[src/rtl/branch_resolve_ctrl.sv]
// Branch/jump resolution controller: registers one control-transfer op, resolves it in a
// single EVAL cycle and, on a misprediction, holds a fetch redirect until it is accepted.
// Optional feature macro: BRANCH_STATS_EN (adds saturating resolved/mispredict counters).
module branch_resolve_ctrl (
    input  logic        clk,
    input  logic        rst,
    input  logic        req_valid,
    output logic        req_ready,
    input  logic [2:0]  func3,
    input  logic        is_jal,
    input  logic        is_jalr,
    input  logic [31:0] rs1,
    input  logic [31:0] rs2,
    input  logic [31:0] pc,
    input  logic [31:0] imm,
    input  logic        pred_taken,
    input  logic        kill,
    output logic        done,
    output logic        taken,
    output logic        illegal,
    output logic        misalign,
    output logic [31:0] link_pc,
    output logic        redirect_valid,
    input  logic        redirect_ready,
    output logic [31:0] redirect_pc,
    output logic        flush,
    output logic [1:0]  dbg_state
`ifdef BRANCH_STATS_EN
    ,
    output logic [31:0] stat_resolved,
    output logic [31:0] stat_mispredict
`endif
);

    // Handshakes: a request transfers on a rising edge with req_valid && req_ready;
    // a redirect transfers with redirect_valid && redirect_ready. Kill suppresses both.
    typedef enum logic [1:0] {
        IDLE  = 2'd0,
        EVAL  = 2'd1,
        REDIR = 2'd2
    } state_t;

    state_t      state, state_next;
    logic [2:0]  r_func3;
    logic        r_is_jal, r_is_jalr, r_pred, r_taken;
    logic [31:0] r_rs1, r_rs2, r_pc, r_imm, r_redirect_pc;

    logic        cond, taken_c, illegal_c, misalign_c, mispredict_c;
    logic [31:0] target_c, link_c, redir_target_c;

    assign dbg_state = state;

    always_comb begin
        cond = 1'b0;
        case (r_func3)
            3'b000:  cond = (r_rs1 == r_rs2);
            3'b001:  cond = (r_rs1 != r_rs2);
            3'b100:  cond = ($signed(r_rs1) <  $signed(r_rs2));
            3'b101:  cond = ($signed(r_rs1) >= $signed(r_rs2));
            3'b110:  cond = (r_rs1 <  r_rs2);
            3'b111:  cond = (r_rs1 >= r_rs2);
            default: cond = 1'b0;
        endcase
        illegal_c      = (r_func3 == 3'b010) || (r_func3 == 3'b011) || (r_is_jal && r_is_jalr);
        taken_c        = !illegal_c && ((r_is_jal || r_is_jalr) ? 1'b1 : cond);
        target_c       = r_is_jalr ? ((r_rs1 + r_imm) & ~32'd1) : (r_pc + r_imm);
        link_c         = r_pc + 32'd4;
        misalign_c     = taken_c && (target_c[1:0] != 2'b00);
        mispredict_c   = taken_c ^ r_pred;
        redir_target_c = taken_c ? target_c : link_c;
    end

    always_comb begin
        state_next     = state;
        req_ready      = 1'b0;
        done           = 1'b0;
        taken          = 1'b0;
        illegal        = 1'b0;
        misalign       = 1'b0;
        redirect_valid = 1'b0;
        flush          = 1'b0;
        case (state)
            IDLE: begin
                req_ready = !kill && !rst;
                if (req_valid && req_ready) state_next = EVAL;
            end
            EVAL: begin
                if (kill) begin
                    state_next = IDLE;
                end else if (illegal_c || misalign_c || !mispredict_c) begin
                    done       = 1'b1;
                    taken      = taken_c;
                    illegal    = illegal_c;
                    misalign   = misalign_c;
                    state_next = IDLE;
                end else begin
                    state_next = REDIR;
                end
            end
            REDIR: begin
                // Valid is dropped in the kill cycle so a same-cycle ready cannot complete.
                if (kill) begin
                    state_next = IDLE;
                end else begin
                    redirect_valid = 1'b1;
                    if (redirect_ready) begin
                        done       = 1'b1;
                        flush      = 1'b1;
                        taken      = r_taken;
                        state_next = IDLE;
                    end
                end
            end
            default: state_next = IDLE;
        endcase
    end

    assign link_pc     = link_c;
    assign redirect_pc = r_redirect_pc;

    always_ff @(posedge clk or posedge rst) begin
        if (rst) begin
            state         <= IDLE;
            r_func3       <= 3'd0;
            r_is_jal      <= 1'b0;
            r_is_jalr     <= 1'b0;
            r_pred        <= 1'b0;
            r_taken       <= 1'b0;
            r_rs1         <= 32'd0;
            r_rs2         <= 32'd0;
            r_pc          <= 32'd0;
            r_imm         <= 32'd0;
            r_redirect_pc <= 32'd0;
        end else begin
            state <= state_next;
            if (state == IDLE && req_valid && req_ready) begin
                r_func3   <= func3;
                r_is_jal  <= is_jal;
                r_is_jalr <= is_jalr;
                r_pred    <= pred_taken;
                r_rs1     <= rs1;
                r_rs2     <= rs2;
                r_pc      <= pc;
                r_imm     <= imm;
            end
            if (state == EVAL && state_next == REDIR) begin
                r_redirect_pc <= redir_target_c;
                r_taken       <= taken_c;
            end
        end
    end

`ifdef BRANCH_STATS_EN
    always_ff @(posedge clk or posedge rst) begin
        if (rst) begin
            stat_resolved   <= 32'd0;
            stat_mispredict <= 32'd0;
        end else begin
            if (done && stat_resolved != 32'hFFFF_FFFF)
                stat_resolved <= stat_resolved + 32'd1;
            if (flush && stat_mispredict != 32'hFFFF_FFFF)
                stat_mispredict <= stat_mispredict + 32'd1;
        end
    end
`endif

endmodule

[config.mk]
export PLATFORM = asap7
export DESIGN_NAME = branch_resolve_ctrl
export DESIGN_NICKNAME = d
export VERILOG_FILES = /design/src/rtl/branch_resolve_ctrl.sv
export SDC_FILE = /design/constraint.sdc
export NUM_CORES = 1
export LEC_CHECK = 0
export BUFFER_PORTS_ARGS = -buffer_cell BUFx2_ASAP7_75t_R
export CAP_MARGIN = 10
export CORE_MARGIN = 0.75
export CORE_UTILIZATION = 50
export CORNER = BC
export DETAILED_ROUTE_END_ITERATION = 12
export PLACE_DENSITY = 0.75
export SYNTH_ARGS = -nofsm -noshare
export SYNTH_HDL_FRONTEND = slang
export SYNTH_SLANG_ARGS = --single-unit
[constraint.sdc]
# times in ps, capacitances in fF
create_clock -name clk -period 570 [get_ports clk]
set_input_delay 57 -clock clk [delete_from_list [all_inputs] [get_ports clk]]
set_output_delay 57 -clock clk [all_outputs]
set_load 10 [all_outputs]
# After elaboration in Yosys (flattened, before gate mapping)
# Cells that the tools add are included.
[totals]
latchBits = 0
elab_cells = 81
mem_bits_rw = 0
romBits = 0
mem_count = 0
regBits = 169
[op_classes]
div_mod_pow = 0
magnitude_cmp = 4
n_addsub = 3
mux = 30
n_shift = 0
bitwise = 1
reduce_logical = 20
eq_ne = 12
mul = 0
[ops]
columns = ["op", "count"]
rows = [
  ["$add 32x32->32", 2],
  ["$ge 32x32->1", 2],
  ["$lt 32x32->1", 2],
  ["$mux 32", 2],
  ["$add 32x3->32 const B", 1],
  ["$eq 32x32->1", 1],
  ["$ne 32x32->1", 1],
  ["$mux 1", 19],
  ["$eq 3x3->1 const B", 4],
  ["$mux 2", 5],
  ["$logic_and 1x1->1", 8],
  ["$eq 3x2->1 const B", 2],
  ["$pmux 1 s6", 1],
  ["$pmux 2 s3", 1],
  ["$logic_or 1x1->1", 5],
  ["$eq 2x2->1 const B", 2],
  ["$logic_not 1->1", 4],
  ["$pmux 1 s2", 2],
  ["$eq 3x1->1 const B", 1],
  ["$logic_not 3->1", 1],
  ["$eq 2x1->1 const B", 1],
  ["$logic_not 2->1", 1],
  ["$reduce_bool 2->1", 1],
  ["$xor 1x1->1", 1],
]

# Depth between registers and ports, before layout
# Gate-level depths: netlist (run 1).
[logic_depth]
depth_word = 13
ltp_mapped = 16
mapped_depth_nobuf = 16

# Least setup slack after synthesis (run 1)
# No wires, ideal clock.
[synth_path]
path_type = "input -> output"
startpoint = "input rst"
endpoint = "output req_ready"
path_slack_ps = -17.1
cell_stages = 4
t_required_ps = 513.0
arrival_ps = 530.1
cell_sequence = "INVx1 -> AND4x1 -> BUFx2 -> BUFx2"
[synth_between]
elab_chain_cells = 3
[synth_rtl]
columns = ["element", "line", "rtl"]
rows = [
  ["start, declared", "6", "input logic rst,"],
  ["$logic_not 1->1 (no line)", "-", ""],
  ["$logic_and 1x1->1", "84", "req_ready = !kill && !rst;"],
  ["$mux 1", "82", "case (state)"],
  ["end, declared", "8", "output logic req_ready,"],
]
# Every way passes these cells.

# Worst setup path in the final report (run 1)
[layout_path]
startpoint = "register r_pc[6]"
endpoint = "output link_pc[31]"
[layout_between]
elab_chain_cells = 1
[layout_rtl]
columns = ["element", "line", "rtl"]
rows = [
  ["start, declared", "46", "logic [31:0] r_rs1, r_rs2, r_pc, r_imm, r_redirect_pc;"],
  ["start signal, assigned", "143", "r_pc <= pc;"],
  ["$add 32x3->32", "67", "link_c = r_pc + 32'd4;"],
  ["end, declared", "22", "output logic [31:0] link_pc,"],
]
# Every way passes these cells.

==> impl_results.md, run 1 <==
* Cell area after synthesis at 198.3 µm²
* Hold Path Cell Cnt at 3
* DIE AREA at approximately 460 µm²
* Clock transition at the registers of the reported paths at approximately 15 ps
* Worst VDD drop at approximately 0.0040 V
* Worst Setup End Kind: output pin
* DIE HEIGHT at ~21 µm
* Synth area leader: DFFASRHQNx1
* Dpl hpwl at ~3300 µm
* Synth top area cells: DFFASRHQNx1 32%, OA21x2 10%, XOR2x2 7.7%
* Vias in the first global route at about 13000
* Worst Max-Slew Pin Slew at 281.5 ps
* Slew Limit Fails at 0
* Starting DRC count in detailed routing at 312
* Setup Viol. Count Final at 0
* Remaining DRCs at 0
* Commonest non-fill, non-tap cell in the layout: BUFx2
* Max Clock Skew at between 4 and 5 ps
* Final net count at 1994
* WL final at between 4000 and 5000 µm
* CTS Sinks at between 150 and 200
* Critical path startpoint category: flip-flop
* P_leak at 140.3 nW
* Synth Flop Type: DFFASRHQNx1
* Post-synth ARST share at 100.0%
* Final min period at about 550 ps
* CTS tree: done
* Area Growth Syn to Fin at 15.75%
* Clock Root Buffer: BUFx4
* TritonRoute pass-1 iters at 4
* Final-report hold violation count at 0
* Worst hold start: func3[2]
* Via count at approximately 15000
* Initial core utilization at between 50% and 60%
* Unrepaired setup endpoints after global routing: no
* Critical Path AT at roughly 500 ps
* RR Startpoint: r_pc[6]$_DFFE_PP0P_
* I/O pin count at ~210
* Core region area at around 390 µm²
* Chip width at roughly 21 µm
* PortBufs at 211
* Fin crit share at between 90% and 100%
* Seq/Total Area, Yosys at 32.31%
* Synth warn at 1
* Clock latency on the worst-skew pair at 67 ps
* Global Route Usage Sum at 11.50%
* Post-route antenna net violation count at 0
* MaxCap Viol Count at 0
* Most frequent cells in the layout: 294 x BUFx2, 199 x OA21x2, 169 x DFFASRHQNx1, 169 x TIEHIx1, 165 x NAND2x1
* Pwr dens at roughly 13000 mW/mm²
* First-pass GRT wire length at about 6700 µm
* Num CTS Buffers at 17
* HP Class: in2reg
* Slew margin rel. at between 10% and 20%
* Post-Synthesis Cells at between 1000 and 1500
* Vias per inst at just over 7
* CTS max path bufs at 2
* Flops & latches, synth at 169
* Critical Path RT at between 500 and 600 ps
* FP Rows at between 70 and 80
* Wire per inst at 2.174 µm
* Setup TNS at 0 ps
* Max frequency at 1.806 GHz
* Worst hold slack at 3.532 ps
* Synth cell types at 43
* Gpl congestion at ~0.56
* Reg2reg path depth at 13
* Final core occ at around three fifths
* Synth top area share at about 32%
* Share of cells above drive strength 1 at 50.97%
* Critical path class: reg2out
* Total gr overflow at 0
* # diodes at 0
* CP Max Fanout at 9
* Pin count of the biggest net entering global routing at roughly 100
* Syn Area/Cell at 0.1335 µm²
* CP startpoint: r_pc[6]$_DFFE_PP0P_
* Total number of H-tree levels at 4
* Status: complete, no violations
[where the power goes]
part           switching [mW]  internal (mW)
clock                   0.196          0.203
sequential              0.187          0.577
combinational           0.809          0.914
total                    1.19           1.69
[kinds of logic (layout without fill, tap and decap cells)]
family,count (synthesis),after routing,synth area share [%]
AO/OA/AOI/OAI,443,443,24.33
XOR/XNOR,165,165,13.35
adder cells (fa/ha/maj),65,65,4.449
buffers and inverters,247,458,7.516
flip-flops,169,169,32.31
other,1,169,0.02206
AND/OR/NAND/NOR,395,395,18.02
[cell type report]
| class | count | area (µm²) |
|---|---|---|
| fill | 2140 | 162.2 |
| multi-input combinational | 1068 | 119.3 |
| sequential | 169 | 64.06 |
| timing repair buffer | 312 | 23.53 |
| tie | 169 | 7.392 |
| inverter | 114 | 5.016 |
| tap | 146 | 4.257 |
| clock buffer | 19 | 3.776 |
| clock inverter | 13 | 2.114 |
[synth_stat cells, drive strengths merged (11+ instances only)]
cell,count
OA21,199
DFFASRHQN,169
NAND2,166
BUF,133
AO21,117
INV,114
XOR2,95
XNOR2,70
AND2,69
MAJ,61
OR2,55
OA211,31
OR3,25
OAI21,23
NOR2,22
OR4,19
AO22,17
AND3,15
AOI211,11
[routing by layer]
| layer | vias to the layer above | routed length, µm | global-route usage, % |
|---|---|---|---|
| M7 | - | 0 | 0 |
| M6 | 0 | 0 | 0 |
| M5 | 0 | 92 | 2.694 |
| M4 | 120 | 473 | 2.764 |
| M3 | 901 | 2012 | 21.30 |
| M2 | 8010 | 1792 | 29.95 |
| M1 | 5516 | - | - |
[sequential cells by signal, indices dropped and copies added (netlist names)]
signal / flops
r_is_jalr: 1
r_pc: 32
redirect_pc: 32
r_imm: 32
r_rs1: 32
dbg_state: 2
r_rs2: 32
r_pred: 1
r_taken: 1
r_func3: 3
r_is_jal: 1
[critical path, stage by stage (launching register included)]
cell         delay [ps]
DFFASRHQNx1          40
BUFx3                22
OR5x1                38
OR5x2                51
OR4x2                41
OR4x2                41
OR3x1                32
OR3x1                28
OR2x2                23
OR3x1                30
OR3x1                27
XOR2x2               27
BUFx2                26
[final timing paths]
check / endpoint / slack, ps
worst min register to register: redirect_pc[29]$_DFFE_PP0P_ / 41
worst max-delay path: link_pc[31] / 16
max in group asynchronous: r_rs1[31]$_DFFE_PP0P_ / 423
min in group asynchronous: r_rs2[24]$_DFFE_PP0P_ / 8
worst min-delay path: r_func3[2]$_DFFE_PP0P_ / 4
worst max register to register: redirect_pc[31]$_DFFE_PP0P_ / 116
[repair_timing]
action,4_1_cts,5_1_grt
hold buffers,13,70
setup buffers,2,2
pin swaps,0,1
hold endpoints to repair,27,70
resized for setup,0,2
setup endpoints to repair,1,1
cloned,0,0
[per-stage QoR]
step           worst slack [ps]  power, mW  cells  area (µm²)
3_3_place_gp              72.60      2.458   1891       217.2
2_1_floorplan             71.05      2.291   1653       205.6
3_5_place_dp              69.74      2.475   1891       217.2
4_1_cts                   2.695      2.876   1938       224.2
6_report                  16.24      2.887   2010       229.5
5_1_grt                   2.368      2.978   2010       229.5
No activity file was read; power rests on OpenSTA's default activity.
==> inputs of run 2 (changes only) <==
--- a/config.mk
+++ b/config.mk
@@ -5,13 +5,14 @@
 export SDC_FILE = /design/constraint.sdc
 export NUM_CORES = 1
 export LEC_CHECK = 0
-export BUFFER_PORTS_ARGS = -buffer_cell BUFx2_ASAP7_75t_R
 export CAP_MARGIN = 10
 export CORE_MARGIN = 0.75
 export CORE_UTILIZATION = 50
 export CORNER = BC
 export DETAILED_ROUTE_END_ITERATION = 12
-export PLACE_DENSITY = 0.75
+export DONT_BUFFER_PORTS = 1
+export MAX_ROUTING_LAYER = M5
+export PLACE_DENSITY = 0.7
 export SYNTH_ARGS = -nofsm -noshare
 export SYNTH_HDL_FRONTEND = slang
 export SYNTH_SLANG_ARGS = --single-unit
==> run 2 against run 1 <==
  * Cell count down 2.1%
  * Sequential cell count unchanged
  * Critical path depth down 2
  * Non-clock buffer count fell by 43
  * Global-route usage grew 3.8 points
  * Clock power increased by 1%
  * Sequential power is essentially flat
  * Wire length increased by 2.5%
  * Critical path type unchanged
  * Largest power group unchanged
  * Highest routed layer unchanged
==> impl_results.md, run 2 (synthesis gave the netlist of run 1 again) <==
* Status: complete, no violations
* M4 WL at 471 µm (-0.42%)
* Dpl hpwl at 3297 µm (-0.87%)
* Clock Root Buffer: BUFx4
* Share of cells above drive strength 1 at 49.75% (-1.2 points)
* Commonest non-fill, non-tap cell in the layout: BUFx2
* Worst hold slack at 3.382 ps (-0.1499 ps)
* Max frequency at 1.816 GHz (+0.57%)
* Post-cts sizing count at 0 (unchanged)
* Worst Max-Slew Pin Slew at 206.6 ps (-74.91 ps)
* Via count at 14330 (-1.5%)
* Area Growth Syn to Fin at 13.84%
* MaxCap Viol Count at 0 (unchanged)
* Final core occ at 57.62% (-0.97 points)
* Remaining DRCs at 0 (unchanged)
* TritonRoute pass-1 iters at 4 (unchanged)
* HP Class: in2reg
* CTS tree: done
* CTS Sinks at 169 (unchanged)
* Cell breakdown of the critical path: OR5x1 -> OR5x1 -> OR4x1 -> OR4x2 -> OR3x1 -> OR3x1 -> OR2x2 -> OR3x1 -> OR3x1 -> XOR2x2
* Setup Viol. Count Final at 0 (unchanged)
* Vias per inst at 7.287 (+0.68%)
* Global Route Usage Sum at 15.30% (+3.8 points)
* CTS max path bufs at 2 (unchanged)
* Final net count at 1951 (-2.2%)
* Wire per inst at 2.278 µm (+4.8%)
* WL M2 at 1838 µm (+2.6%)
* Setup TNS at 0 ps (unchanged)
* Pre-CTS setup slack at 72.20 ps (+2.453 ps)
* FP Rows at 73 (unchanged)
* Chip width at 21.41 µm (unchanged)
* Internal Pwr Total at 1.673 mW (-1.2%)
* P_leak at 137.1 nW (-2.3%)
* DIE AREA at 458.5 µm² (unchanged)
* CP Max Fanout at 6 (-3)
* Placed cell areas at 201.5 µm² (-7.2%)
* Final min period at 550.6 ps (-3.134 ps)
* Vias in the first global route at 12950 (-0.73%)
* Total number of H-tree levels at 4 (unchanged)
* Gate power share at 59.0% (-0.7 points)
* Max incr delay on CP at 55 ps (+4 ps)
* Critical Path AT at 494 ps (-3 ps)
* Critical path class: reg2out
* Clock transition at the registers of the reported paths at 14 ps (about the same)
* Starting DRC count in detailed routing at 322 (+3.2%)
* Switching Power at 1.175 mW (-1.4%)
* # diodes at 0 (unchanged)
* Gpl congestion at 0.6110 (+8.8%)
* Final Cell Area at 225.7 µm² (-1.7%)
* Clock latency on the worst-skew pair at 67 ps (about the same)
* Unrepaired setup endpoints after global routing: no
* First-pass GRT wire length at 6785 µm (+1.0%)
* Top Metal Used: M5
* Routed wl M3 at 2039 µm (+1.3%)
* Clock power share at 14.2% (+0.4 points)
* Core region area at 391.7 µm² (unchanged)
* Critical path startpoint category: flip-flop
* Total gr overflow at 0 (unchanged)
* Initial core utilization at 50.62% (unchanged)
* Slew margin rel. at 35.45% (+23 points)
* Max Clock Skew at 5.791 ps (+0.7969 ps)
* DIE HEIGHT at 21.41 µm (unchanged)
* Sw frac at 41.26% (-0.049 points)
* WL final at 4480 µm (+2.5%)
* Critical Path RT at 513 ps (about the same)
* Pin count of the biggest net entering global routing at 107 (+4.9%)
* Worst VDD drop at 0.003783 V (-5.6%)
* Sequential share of power at 26.9% (+0.4 points)
* Worst Setup End Kind: output pin
* Final WS setup at 19.37 ps (+3.134 ps)
* Final-report hold violation count at 0 (unchanged)
* Fin crit share at 96.60% (-0.55 points)
* Pwr dens at 12620 mW/mm² (+0.34%)
* Num CTS Buffers at 17 (unchanged)
* Critical path's slowest cell: DFFASRHQNx1
* Buf+Inv Stages, Crit Path at 0 (-2)
* Top delay family on crit path: simple AND/OR/NAND/NOR gates
* Post-route antenna net violation count at 0 (unchanged)
* Critical path's most frequent cell: OR3x1
* Most frequent cells in the layout: 252 x BUFx2, 199 x OA21x2, 169 x DFFASRHQNx1, 169 x TIEHIx1, 165 x NAND2x1
* Slew Limit Fails at 0 (unchanged)
* PortBufs at 0 (-100%)
* I/O pin count at 212 (unchanged)
-- run 2: what timing repair did --
| action | CTS | global route |
|---|---|---|
| setup endpoints to repair | 1 | 1 |
| hold endpoints to repair | 157 | 49 |
| setup buffers | 2 | 2 |
| hold buffers | 201 | 49 |
-- run 2: path summary, 6_finish.rpt --
path | start | endpoint | slack (ps) | cells after the start
setup / recovery | r_pc[4]$_DFFE_PP0P_ | link_pc[31] | 19 | 10
min in group asynchronous | rst | r_rs2[14]$_DFFE_PP0P_ | 8 | 3
max in group asynchronous | rst | r_rs2[3]$_DFFE_PP0P_ | 470 | 4
hold / removal | req_valid | r_rs2[13]$_DFFE_PP0P_ | 3 | 2
hold reg to reg | redirect_pc[29]$_DFFE_PP0P_ | redirect_pc[29]$_DFFE_PP0P_ | 40 | 1
setup reg to reg | r_pc[4]$_DFFE_PP0P_ | redirect_pc[31]$_DFFE_PP0P_ | 87 | 12
-- run 2: metal layers --
metal / up-vias / GRT usage (%)
M2: 7958 / 29.84
M5: 0 / 3.029
M1: 5430 / -
M6: 0 / -
M7: - / -
M4: 119 / 3.444
M3: 826 / 21.65
-- run 2: final cells by class --
cell class	count	area, µm²
multi-input combinational	1068	119.3
sequential	169	64.06
clock buffer	22	4.155
tap	146	4.257
timing repair buffer	269	20.30
fill	2075	166.0
tie	169	7.392
inverter	114	5.030
clock inverter	10	1.181
-- run 2: per-stage QoR --
step	cells	power [mW]
final	1967	2.849
after global routing	1967	2.940
after CTS	1915	2.843
after detailed placement	1680	2.383
after global placement	1680	2.370
after floorplan	1653	2.291
-- run 2: power groups by stage --
| stage | registers (mW) | clock network [mW] | logic (mW) |
|---|---|---|---|
| floorplan | 0.663 | 0 | 1.63 |
| global route | 0.776 | 0.423 | 1.74 |
| detailed placement | 0.777 | 0 | 1.61 |
| finish | 0.765 | 0.403 | 1.68 |
| global placement | 0.774 | 0 | 1.60 |
| CTS | 0.765 | 0.409 | 1.67 |
-- run 2: worst register-to-register path, delay by kind of cell (launching register included) --
kind             cells  stage delay, ps
AO/OA/AOI/OAI        2              42
XOR/XNOR             1              41
flip-flops           1              55
AND/OR/NAND/NOR      9             331
